## config.mk

```make
export PLATFORM = asap7
export DESIGN_NAME = input_conditioner_flat
export DESIGN_NICKNAME = d
export VERILOG_FILES = /design/src/rtl/input_conditioner_pkg.sv /design/src/rtl/input_conditioner_if.sv /design/src/rtl/input_conditioner_channel.sv /design/src/rtl/input_conditioner.sv /design/src/flat_wrapper.sv
export SDC_FILE = /design/constraint.sdc
export NUM_CORES = 1
export LEC_CHECK = 0
export BUFFER_PORTS_ARGS = -buffer_cell BUFx4_ASAP7_75t_R
export CORE_MARGIN = 1.2
export CORE_UTILIZATION = 55
export CORNER = TC
export CTS_BUF_LIST = BUFx16f_ASAP7_75t_R
export CTS_CLUSTER_DIAMETER = 5
export DETAILED_ROUTE_END_ITERATION = 10
export PLACE_DENSITY_LB_ADDON = 0.15
export SLEW_MARGIN = 20
export SYNTH_ARGS = -nofsm -noshare
export SYNTH_HDL_FRONTEND = slang
export SYNTH_SLANG_ARGS = --single-unit
```

## constraint.sdc

```tcl
# times in ps, capacitances in fF
create_clock -name clk -period 450 [get_ports clk]
set_clock_uncertainty 20 [all_clocks]
set_input_delay 45 -clock clk [delete_from_list [all_inputs] [get_ports clk]]
set_output_delay 45 -clock clk [all_outputs]
set_load 1 [all_outputs]
```

## src/rtl/input_conditioner_pkg.sv

```systemverilog
// io_pkg: shared constants, sizing helper and repeat FSM state type for the input conditioner
package io_pkg;
  localparam int CLK_HZ = 50000000;
  localparam int DEBOUNCE_20MS = CLK_HZ / 50;
  localparam int REPEAT_500MS = CLK_HZ / 2;
  localparam int REPEAT_100MS = CLK_HZ / 10;
  typedef enum logic [1:0] {IDLE, DELAY, REPEAT} rpt_state_t;
  function automatic int clog2(input int v);
    int r = 0;
    for (int x = v - 1; x > 0; x = x >> 1) r++;
    return (r < 1) ? 1 : r;
  endfunction
endpackage

```

## src/rtl/input_conditioner_if.sv

```systemverilog
// input_conditioner_if: raw pin inputs and conditioned per-channel outputs
interface input_conditioner_if #(parameter int CHANNELS = 5);
  logic [CHANNELS-1:0] din, repeat_en, level, press, rel, busy;
  modport master (output din, repeat_en, input level, press, rel, busy);
  modport slave (input din, repeat_en, output level, press, rel, busy);
endinterface

```

## src/rtl/input_conditioner_channel.sv

```systemverilog
// input_channel: synchroniser, counter debounce, edge pulses and auto-repeat for one pin
module input_channel
  import io_pkg::*;
#(
  parameter int SYNC_STAGES = 2,
  parameter int DEBOUNCE_CYCLES = DEBOUNCE_20MS,
  parameter int REPEAT_DELAY = REPEAT_500MS,
  parameter int REPEAT_RATE = REPEAT_100MS,
  parameter logic INV = 1'b0
) (
  input  logic clk,
  input  logic rst_n,
  input  logic din,
  input  logic repeat_en,
  output logic level,
  output logic press,
  output logic rel,
  output logic busy
);
  localparam int CW = clog2(DEBOUNCE_CYCLES);
  localparam int RW = clog2(REPEAT_DELAY > REPEAT_RATE ? REPEAT_DELAY : REPEAT_RATE);
  localparam logic [CW-1:0] CNT_MAX = CW'(DEBOUNCE_CYCLES - 1);
  localparam logic [RW-1:0] DELAY_MAX = RW'(REPEAT_DELAY - 1);
  localparam logic [RW-1:0] RATE_MAX = RW'(REPEAT_RATE - 1);
  logic [SYNC_STAGES-1:0] sync;
  logic [CW-1:0] cnt;
  logic [RW-1:0] rc;
  rpt_state_t state, state_nx;
  logic s, done, rise, fall, held, rpt;
  assign s = sync[SYNC_STAGES-1] ^ INV;
  assign done = (s != level) && (cnt == CNT_MAX);
  assign rise = done & s;
  assign fall = done & ~s;
  // a release edge cancels any repeat pulse landing in the same cycle
  assign held = level & repeat_en & ~fall;
  assign busy = cnt != '0;
  always_ff @(posedge clk or negedge rst_n)
    if (!rst_n) begin
      sync <= {SYNC_STAGES{INV}};
      cnt <= '0;
      level <= 1'b0;
      press <= 1'b0;
      rel <= 1'b0;
    end else begin
      sync <= {sync[SYNC_STAGES-2:0], din};
      cnt <= (s == level || done) ? '0 : cnt + 1'b1;
      level <= done ? s : level;
      press <= rise | rpt;
      rel <= fall;
    end
  always_ff @(posedge clk or negedge rst_n)
    if (!rst_n) begin
      state <= IDLE;
      rc <= '0;
    end else begin
      state <= state_nx;
      rc <= (state == IDLE || rpt) ? '0 : rc + 1'b1;
    end
  always_comb
    state_nx = (state == IDLE) ? ((rise & repeat_en) ? DELAY : IDLE) :
               !held ? IDLE :
               (state == DELAY && rc == DELAY_MAX) ? REPEAT : state;
  always_comb
    rpt = held && ((state == DELAY && rc == DELAY_MAX) || (state == REPEAT && rc == RATE_MAX));
endmodule

```

## src/rtl/input_conditioner.sv

```systemverilog
// input_conditioner: array of independent conditioned input channels
module input_conditioner
  import io_pkg::*;
#(
  parameter int CHANNELS = 5,
  parameter int SYNC_STAGES = 2,
  parameter int DEBOUNCE_CYCLES = DEBOUNCE_20MS,
  parameter int REPEAT_DELAY = REPEAT_500MS,
  parameter int REPEAT_RATE = REPEAT_100MS,
  parameter logic [CHANNELS-1:0] INVERT = '0
) (
  input logic clk,
  input logic rst_n,
  input_conditioner_if.slave io
);
  logic [CHANNELS-1:0] level, press, rel, busy;
  for (genvar i = 0; i < CHANNELS; i++) begin : g_ch
    input_channel #(
      .SYNC_STAGES(SYNC_STAGES),
      .DEBOUNCE_CYCLES(DEBOUNCE_CYCLES),
      .REPEAT_DELAY(REPEAT_DELAY),
      .REPEAT_RATE(REPEAT_RATE),
      .INV(INVERT[i])
    ) u_ch (
      .clk(clk),
      .rst_n(rst_n),
      .din(io.din[i]),
      .repeat_en(io.repeat_en[i]),
      .level(level[i]),
      .press(press[i]),
      .rel(rel[i]),
      .busy(busy[i])
    );
  end
  assign io.level = level;
  assign io.press = press;
  assign io.rel = rel;
  assign io.busy = busy;
endmodule

```

## src/flat_wrapper.sv

```systemverilog
// flat-port wrapper written by rule: the top's interface ports become plain ports
module input_conditioner_flat import io_pkg::*;
#(
  parameter int CHANNELS = 5,
  parameter int SYNC_STAGES = 2,
  parameter int DEBOUNCE_CYCLES = DEBOUNCE_20MS,
  parameter int REPEAT_DELAY = REPEAT_500MS,
  parameter int REPEAT_RATE = REPEAT_100MS,
  parameter logic [CHANNELS-1:0] INVERT = '0
)
  (clk, rst_n, io_din, io_repeat_en, io_level, io_press, io_rel, io_busy);
  input_conditioner_if #(.CHANNELS(CHANNELS)) io_i ();
  input logic clk;
  input logic rst_n;
  input wire logic [$bits(io_i.din)-1:0] io_din;
  input wire logic [$bits(io_i.repeat_en)-1:0] io_repeat_en;
  output wire logic [$bits(io_i.level)-1:0] io_level;
  output wire logic [$bits(io_i.press)-1:0] io_press;
  output wire logic [$bits(io_i.rel)-1:0] io_rel;
  output wire logic [$bits(io_i.busy)-1:0] io_busy;
  assign io_i.din = io_din;
  assign io_i.repeat_en = io_repeat_en;
  assign io_level = io_i.level;
  assign io_press = io_i.press;
  assign io_rel = io_i.rel;
  assign io_busy = io_i.busy;
  input_conditioner #(.CHANNELS(CHANNELS), .SYNC_STAGES(SYNC_STAGES), .DEBOUNCE_CYCLES(DEBOUNCE_CYCLES), .REPEAT_DELAY(REPEAT_DELAY), .REPEAT_RATE(REPEAT_RATE), .INVERT(INVERT)) u_core (.clk(clk), .rst_n(rst_n), .io(io_i));
endmodule
```

Word level (Yosys, flattened, before mapping)
Index checks and enable logic that the tools add are counted.
{ "word_totals": {"reg_bits": 260, "in_bits": 12, "out_inout_bits": 20, "wordCells": 200} }
{ "classes": {"mux": 30, "reduce_logical": 45, "n_addsub": 10, "bitwise": 40, "eq_ne": 40} }
{ "ops": {"columns": ["cell", "count"], "rows": [
  ["$add 25x1->25 const B", 5],
  ["$eq 25x23->1 const B", 5],
  ["$eq 25x25->1 const B", 5],
  ["$mux 25", 5],
  ["$add 20x1->20 const B", 5],
  ["$eq 20x20->1 const B", 5],
  ["$mux 20", 5],
  ["$reduce_bool 20->1", 5],
  ["$mux 2", 15],
  ["$and 1x1->1", 25],
  ["$logic_and 1x1->1", 20],
  ["$logic_or 1x1->1", 15],
  ["$ne 3x1->1 const B", 5],
  ["$eq 2x1->1 const B", 5],
  ["$eq 2x2->1 const B", 5],
  ["$logic_not 2->1", 5],
  ["$not 1->1", 10],
  ["$eq 1x1->1", 5],
  ["$mux 1", 5],
  ["$ne 1x1->1", 5],
  ["$or 1x1->1", 5]
]} }

Depth between registers and ports, before layout
Gate-level depths: netlist of the first run.
{ "logic_depth": {"ltp_word": 8, "mapped_depth": 8, "mapped_depth_nobuf": 7} }

By module
A second synthesis of the first run with hierarchy kept.
{ "unflattened": {"hier_cells": 1255, "area_unflattened_um2": 197.559} }
{ "modules_own_cells": {"columns": ["module", "seq_area_each_um2", "instances", "area_per_inst_um2", "cells_per_inst"], "rows": [
  ["input_channel", 19.712, 5, 39.512, 251]
]} }

Least setup slack after synthesis of the first run
No wires, ideal clock.
{ "synth_path": {"path_type": "reg2reg", "from": "register u_core.g_ch[0].u_ch.rc[0]", "to": "register u_core.g_ch[0].u_ch.rc[21]", "path_stages_with_launch": 9, "setup_ps": 18.5, "path_buffers": 2, "arrival_ps": 366.9, "t_required_ps": 411.5, "slack_ps": 44.6, "synth_period_minus_slack_ps": 405.4, "cell_sequence": "DFFASRHQNx1 > OR5x1 > BUFx3 > OR5x1 > OR4x1 > BUFx3 > OR4x1 > XOR2x2 > AND2x4"} }
{ "synth_between": {"elab_chain_cells": 6, "elab_cells_between_ends": 9, "classes_between": "add/sub (1); eq/ne (2); mux (1); reduce/logical (5)"} }
{ "synth_lines": {"columns": ["item", "line_no", "rtl"], "rows": [
  ["start, declared", "input_conditioner_channel.sv:27", "logic [RW-1:0] rc;"],
  ["start signal, assigned", "input_conditioner_channel.sv:57", "rc <= (state == IDLE || rpt) ? '0 : rc + 1'b1;"],
  ["parallel branches: the longest is 5 deep, another holds $add 25x1->25", null, null],
  ["$mux 25 *", "input_conditioner_channel.sv:57", null]
]} }
Every way passes the cells marked *.
A chain may end at the register's enable or synchronous reset.

Worst setup path in the final report of the first run
{ "layout_path": {"from": "register u_core.g_ch[1].u_ch.cnt[1]", "to": "register u_core.g_ch[1].u_ch.cnt[17]"} }
{ "layout_between": {"elab_chain_cells": 4, "elab_cells_between_ends": 5, "classes_between": "add/sub (1); eq/ne (1); mux (1); reduce/logical (2)"} }
{ "layout_lines": {"columns": ["item", "line_no", "rtl"], "rows": [
  ["start, declared", "input_conditioner_channel.sv:26", "logic [CW-1:0] cnt;"],
  ["start signal, assigned", "input_conditioner_channel.sv:46", "cnt <= (s == level || done) ? '0 : cnt + 1'b1;"],
  ["parallel branches: the longest is 3 deep, another holds $add 20x1->20", null, null],
  ["$mux 20 *", "input_conditioner_channel.sv:46", null]
]} }
Marked as above.

==> run_results.csv, run 1 <==
group,metric,value,unit
worst_setup_path,worstPathRequired,485,ps
cts,number_of_buffers_inserted_during_clock_tree_synthesis,41,
detailed_routing,vias_after_detailed_routing,12600,
grt,grt.total_usage,8.79,%
finish,area_delta_synth_final,18.9,%
sta,finalSetupViolCount,0,
pwr,p_int,1100,uW
worst_setup_path,crit_path_max_fanout,6,
sta,setup_ws,40.2,ps
synthesis,netlist_area,192,um2
detailed_routing,routedLengthm2,1220,um
synthesis,ys_seq_area_share,51.5,%
floorplan,placement_rows,68,
pwr,power_per_unit_of_standard_cell_area,6790,nW/um2
worst_setup_path,crit_type,"reg -> reg",
worst_setup_path,end_kind,"flop",
worst_setup_path,worst_r2r_path_depth,6,
job,timing.max_cap.violations,0,
synthesis,ys_types,35,
hold_path,min_path_cells,4,
finish,multiInputGateArea,84.9,um2
synthesis,synth_top_area_cell,"DFFASRHQNx1",
place,dp_hpwl,2100,um
sta,max_clock_freq,2.44,GHz
cts,cts_tree,"built",
place,gp_congestion,0.568,
synthesis,synth_area_per_cell,0.153,um2
sta,fin_max_slew_vios,0,
finish,diodes,0,
cts,ctsLongestPathBuffers,3,
finish,reg_area,98.6,um2
detailed_routing,drc,0,
pwr,peakVddDrop,3.08,mV
sta,timing.setup.tns,0,ps
floorplan,fp.dieW,21.1,um
worst_setup_path,timing.critical_path.from_type,"flop",
detailed_routing,drt-vias-per-instance,7.20,
detailed_routing,dr_wl_m3,1620,um
grt,first_global_vias,11600,
finish,design.final.nets,1588,
floorplan,die-area,444,um2
cts,number_of_post_cts_setup_repair_buffers,0,
sta,worst_pin_slew,151,ps
place,placed_cell_area,208,um2
detailed_routing,wl_per_cell,1.81,um
sta,finalHoldViolations,0,
detailed_routing,detailedRoute.firstPassIterationCount,4,
grt,first_pass_grt_wire_length,5350,um
place,total_of_buffers_placed_on_input_and_output_ports,31,
sta,slew_headroom,52.9,%
synthesis,netlist_top_cells_area,"DFFASRHQNx1 51%, AND3x1 8.0%, NAND2x1 5.3%, OR3x1 4.4%, OAI21x1 4.0%",
floorplan,core_area,341,um2
floorplan,start_util,56.2,%
cts,clock_latency,77,ps
cts,htree_levels,2,
sta,hold-worst-slack,4.97,ps
detailed_routing,dr_wl_m4,240,um
cts,cts_root_buf,"BUFx16f",
place,placement.setup.worst_slack,45.2,ps
finish,fraction_of_layout_cells_with_a_size_suffix_above_1,21.3,%
finish,final_area,228,um2
floorplan,num_io_pins,32,
worst_setup_path,cp_data_arrival_time,445,ps
sta,final.min_clock_period,410,ps
detailed_routing,postRouteWirelength,3170,um
synthesis,synth_top_area_share,51.5,%
synthesis,synthesis.yosys.warnings,1,
sta,grt_setup_unrepaired,"no",
detailed_routing,detail-route-antenna-nets,0,
pwr,power_frac_clock,70.5,%
pwr,power_switching,446,uW
cts,worst_setup_hold_path_clk_slew,12,ps
synthesis,postSynthRegisterBits,260,
pwr,pwr-share-comb,4.1,%
worst_setup_path,setup.reg_to_reg.worst_slack,40,ps
grt,grt_start_max_net_pins,95,
hold_path,worstHoldPathType,"in -> reg",
floorplan,dieHeight,21.1,um
sta,post-route-period-util,91.1,%
cts,numClockSinks,260,
detailed_routing,detail_route.iter0.violations,250,
outcome,status,"finished clean",
synthesis,syn_inst,1250,
pwr,switching_share_of_total_power,28.8,%
grt,global_route.overflow_total,0,
finish,n_fill_cell,1711,
pwr,part_of_the_total_power_dissipated_in_sequential_elements,25.4,%
pwr,total_leakage_power,0.167,uW
## stage by stage
step,util [%],power [uW],instances
after global routing,66.8,1590,1745
after detailed placement,61.0,458,1643
final,66.8,1550,1745
after CTS,66.8,1560,1745
after global placement,61.0,458,1643
after floorplan,-,436,1509
## synth_stat cells, drive strengths merged
| cell | number |
|---|---|
| AND3 | 175 |
| TIEHI | 1 |
| DFFASRHQN | 260 |
| AND4 | 45 |
| XOR2 | 46 |
| NAND3 | 3 |
| OR5 | 30 |
| AO221 | 1 |
| NOR3 | 4 |
| AND2 | 65 |
| AND5 | 13 |
| INV | 99 |
| AO32 | 2 |
| OR2 | 46 |
| AO21 | 4 |
| OR3 | 97 |
| OA22 | 1 |
| OA31 | 1 |
| OA211 | 12 |
| NOR2 | 17 |
| AOI22 | 1 |
| NAND2 | 117 |
| AOI21 | 10 |
| OA33 | 1 |
| OAI21 | 66 |
| OAI22 | 2 |
| OA21 | 7 |
| BUF | 49 |
| XNOR2 | 14 |
| OR4 | 61 |
## area by class of cell
type / count / area share (%)
clock inverters: 33 / 1.78
multi-input cells: 841 / 37.3
flip-flops and latches: 260 / 43.3
well taps: 136 / 1.74
inverters: 99 / 1.90
clock buffers: 43 / 6.06
tie cells: 260 / 4.99
repair buffers: 73 / 2.96
## layout by cell type (no fill, tap or decap), drive strengths merged, types with 7 or more instances in the layout
| cell | instances |
|---|---|
| OA21 | 7 |
| XNOR2 | 14 |
| OR4 | 61 |
| OR2 | 46 |
| NOR2 | 17 |
| OR3 | 97 |
| XOR2 | 46 |
| OAI21 | 66 |
| TIEHI | 260 |
| AND4 | 45 |
| OR5 | 30 |
| AND2 | 65 |
| BUF | 116 |
| AND5 | 13 |
| AOI21 | 10 |
| DFFASRHQN | 260 |
| AND3 | 175 |
| NAND2 | 117 |
| OA211 | 12 |
| INV | 128 |
## layer usage
layer / part of all wire, % / global-route usage (%) / vias to the layer above
M4: 7.6 / 1.84 / 91
M2: 39 / 21.1 / 7098
M7: 0 / 0 / -
M1: - / - / 4776
M5: 2.7 / 2.05 / 0
M6: 0 / 0 / 0
M3: 51 / 18.0 / 603
## registers in the layout, indices dropped and copies added, names as in the netlist
name	count
u_core.g_ch.u_ch.cnt	100
u_core.g_ch.u_ch.sync	10
u_core.g_ch.u_ch.press	5
u_core.g_ch.u_ch.state	10
u_core.g_ch.u_ch.level	5
u_core.g_ch.u_ch.rel	5
u_core.g_ch.u_ch.rc	125
## worst max-delay path: stages (launching register included)
cell and delay, ps:
DFFASRHQNx1 73, OR5x1 71, OR5x1 65, OR4x1 57, OR3x1 43, XOR2x2 37, AND2x2 19
## cells by family (layout without fill, tap and decap cells)
kind of cell | after synthesis | after routing | synth area share, %
simple gates | 673 | 673 | 32.7
flops | 260 | 260 | 51.5
buf+inv | 148 | 248 | 4.19
compound gates | 108 | 108 | 6.61
xor+xnor | 60 | 60 | 5.03
other cells | 1 | 260 | 0.0228
## final timing paths
check / startpoint / end
setup / recovery: u_core.g_ch[1].u_ch.cnt[1] / u_core.g_ch[1].u_ch.cnt[17]
hold / removal: io_repeat_en[1] / u_core.g_ch[1].u_ch.state[1]
setup reg to reg: u_core.g_ch[1].u_ch.cnt[1] / u_core.g_ch[1].u_ch.cnt[17]
min in group asynchronous: rst_n / u_core.g_ch[1].u_ch.cnt[15]
hold reg to reg: u_core.g_ch[2].u_ch.sync[0] / u_core.g_ch[2].u_ch.sync[1]
max in group asynchronous: rst_n / u_core.g_ch[4].u_ch.cnt[4]
## power groups by stage
stage | Combinational (uW) | Sequential [uW] | Clock [uW]
after detailed placement | 58.8 | 399 | 0
after global routing | 68.7 | 392 | 1130
after CTS | 63.4 | 392 | 1100
final | 63.6 | 392 | 1090
after global placement | 58.6 | 399 | 0
after floorplan | 37.0 | 399 | 0
## what timing repair did
item / in CTS / in global routing
hold buffers: 26 / 0
hold endpoints to repair: 122 / 0
endpoints found under the setup margin: 0 / 0
Note: power is estimated with default switching activity, not from simulation.
==> inputs of run 2 (changes only) <==
--- a/config.mk
+++ b/config.mk
@@ -12,7 +12,7 @@
 export CTS_BUF_LIST = BUFx16f_ASAP7_75t_R
 export CTS_CLUSTER_DIAMETER = 5
 export DETAILED_ROUTE_END_ITERATION = 10
-export PLACE_DENSITY_LB_ADDON = 0.15
+export PLACE_DENSITY = 0.79
 export SLEW_MARGIN = 20
 export SYNTH_ARGS = -nofsm -noshare
 export SYNTH_HDL_FRONTEND = slang
==> run_results.csv, run 2 (same netlist as run 1, synthesis figures left out) <==
group,metric,value,unit
outcome,status,"finished clean",
finish,largest_register,"u_core.g_ch.u_ch.rc",
detailed_routing,detailedRoute.firstPassIterationCount,4,
pwr,pwr-share-comb,4.4,%
floorplan,placement_rows,68,
finish,area_delta_synth_final,17.4,%
floorplan,num_io_pins,32,
sta,timing.setup.tns,0,ps
finish,diodes,0,
pwr,p_int,1030,uW
grt,grt_start_max_net_pins,82,
sta,setup_ws,35.9,ps
pwr,totalPowerFinal,1430,uW
place,total_of_buffers_placed_on_input_and_output_ports,31,
sta,hold-worst-slack,9.65,ps
detailed_routing,dr_wl_m3,1610,um
floorplan,dieHeight,21.1,um
worst_setup_path,timing.critical_path.cells,"OR5x1, OR5x1, OR4x1, OR3x1, XOR2x2, AND2x2",
pwr,power_per_unit_of_standard_cell_area,6380,nW/um2
worst_setup_path,timing.critical_path.from_type,"flop",
worst_setup_path,crit_path_max_fanout,6,
cts,cts_root_buf,"BUFx16f",
pwr,total_leakage_power,0.163,uW
worst_setup_path,crit_type,"reg -> reg",
detailed_routing,detail_route.iter0.violations,437,
place,placement.setup.worst_slack,41.5,ps
pwr,switching_share_of_total_power,28.3,%
cts,worst_setup_hold_path_clk_slew,11,ps
detailed_routing,vias_after_detailed_routing,12600,
finish,largest_registers,"u_core.g_ch.u_ch.rc: 125 flops, u_core.g_ch.u_ch.cnt: 100 flops",
grt,first_global_vias,11600,
sta,worst_pin_slew,165,ps
cts,htree_levels,2,
finish,design.final.nets,1580,
sta,fin_max_slew_vios,0,
detailed_routing,drc,0,
detailed_routing,drt-vias-per-instance,7.30,
worst_setup_path,path_delay_family,"simple AND/OR/NAND/NOR gates",
grt,grt.total_usage,8.79,%
worst_setup_path,worstPathBufferInverterCount,0,
cts,number_of_buffers_inserted_during_clock_tree_synthesis,37,
cts,number_of_post_cts_setup_repair_buffers,0,
floorplan,die-area,444,um2
detailed_routing,wl_per_cell,1.81,um
grt,grt.m2_usage,21.1,%
worst_setup_path,worstPathRequired,482,ps
worst_setup_path,end_kind,"flop",
detailed_routing,dr_wl_m4,263,um
pwr,part_of_the_total_power_dissipated_in_sequential_elements,27.4,%
detailed_routing,routedLengthm2,1180,um
cts,clock_latency,75,ps
worst_setup_path,cp_max_stage_cell,"DFFASRHQNx1",
worst_setup_path,cpPeakStageDelay,74,ps
hold_path,worstHoldPathType,"in -> reg",
grt,use_m4,1.94,%
detailed_routing,postRouteWirelength,3140,um
sta,post-route-period-util,92.0,%
job,timing.max_cap.violations,0,
worst_setup_path,cp_data_arrival_time,446,ps
pwr,power_switching,405,uW
finish,n_fill_cell,1678,
sta,finalSetupViolCount,0,
floorplan,fp.dieW,21.1,um
finish,most-common-layout-cells,"260 x DFFASRHQNx1, 260 x TIEHIx1, 175 x AND3x1, 117 x NAND2x1, 101 x INVx1",
place,dp_hpwl,2130,um
floorplan,start_util,56.2,%
grt,global_route.overflow_total,0,
cts,ctsLongestPathBuffers,3,
finish,fraction_of_layout_cells_with_a_size_suffix_above_1,20.6,%
worst_setup_path,crit_path_frequent_cell,"OR5x1",
cts,numClockSinks,260,
floorplan,core_area,341,um2
sta,final.min_clock_period,414,ps
pwr,peakVddDrop,3.39,mV
sta,finalHoldViolations,0,
detailed_routing,detail-route-antenna-nets,0,
sta,grt_setup_unrepaired,"no",
pwr,power_frac_clock,68.2,%
finish,largest_register_ffs,125,
grt,global_route.peak_usage_layer,"M2",
sta,max_clock_freq,2.41,GHz
sta,slew_headroom,48.6,%
cts,cts_tree,"built",
grt,m3_usage,18.0,%
place,gp_congestion,0.560,
grt,first_pass_grt_wire_length,5330,um
-- run 2: cell types whose count changed in the layout (fill, tap and decap cells not counted), moves of 3 or more --
cell	delta
BUFx16f	-4
BUFx3	-3
CKINVDCx5p33	-4
INVx3	+3
INVx5	-4
INVx6	-3
-- run 2: power groups by stage --
stage                     clock network, uW  registers, uW  logic [uW]
after CTS                               986            393        62.0
after detailed placement                  0            400        57.9
after global routing                   1010            393        67.3
after global placement                    0            400        57.7
final                                   978            393        62.4
after floorplan                           0            399        37.0
-- run 2: final timing paths --
path	slack [ps]	from	cells past startpoint	end
worst max-delay path	36	u_core.g_ch[1].u_ch.cnt[1]	6	u_core.g_ch[1].u_ch.cnt[17]
worst min-delay path	10	io_repeat_en[1]	4	u_core.g_ch[1].u_ch.state[1]
worst max register to register	36	u_core.g_ch[1].u_ch.cnt[1]	6	u_core.g_ch[1].u_ch.cnt[17]
worst min register to register	27	u_core.g_ch[0].u_ch.sync[0]	1	u_core.g_ch[0].u_ch.sync[1]
max in group asynchronous	299	rst_n	5	u_core.g_ch[2].u_ch.cnt[5]
min in group asynchronous	10	rst_n	4	u_core.g_ch[3].u_ch.cnt[6]
-- run 2: worst min-delay path, cell delays in order --
cell and delay, ps:
BUFx2 15, BUFx4 28, NAND3x2 18, AOI21x1 10
-- run 2: repair_timing --
| item | CTS | global route |
|---|---|---|
| hold buffers | 24 | 0 |
| setup endpoints to repair | 0 | 0 |
| hold endpoints to repair | 116 | 0 |
-- run 2: final cells by class --
class                           count  area [um2]  share of cell area (%)
Clock buffer                       39        12.5                    5.57
Clock inverter                     28        2.65                    1.18
Inverter                           99        4.33                    1.93
Multi-Input combinational cell    841        84.9                    37.8
Sequential cell                   260        98.6                    43.8
Tap cell                          136        3.97                    1.76
Tie cell                          260        11.4                    5.06
Timing Repair Buffer               69        6.49                    2.89
-- run 2: metal layers --
| metal | vias to the layer above | part of all wire, % |
|---|---|---|
| M1 | 4755 | - |
| M2 | 7192 | 38 |
| M3 | 603 | 51 |
| M4 | 86 | 8.4 |
| M5 | 0 | 2.7 |
| M6 | 0 | 0 |
| M7 | - | 0 |
-- run 2: metrics by stage --
step                util, %  cell area [um2]  cells
floorplan                 -              203   1509
global placement       60.9              208   1641
detailed placement     60.9              208   1641
CTS                    65.9              225   1732
global route           65.9              225   1732
finish                 65.9              225   1732
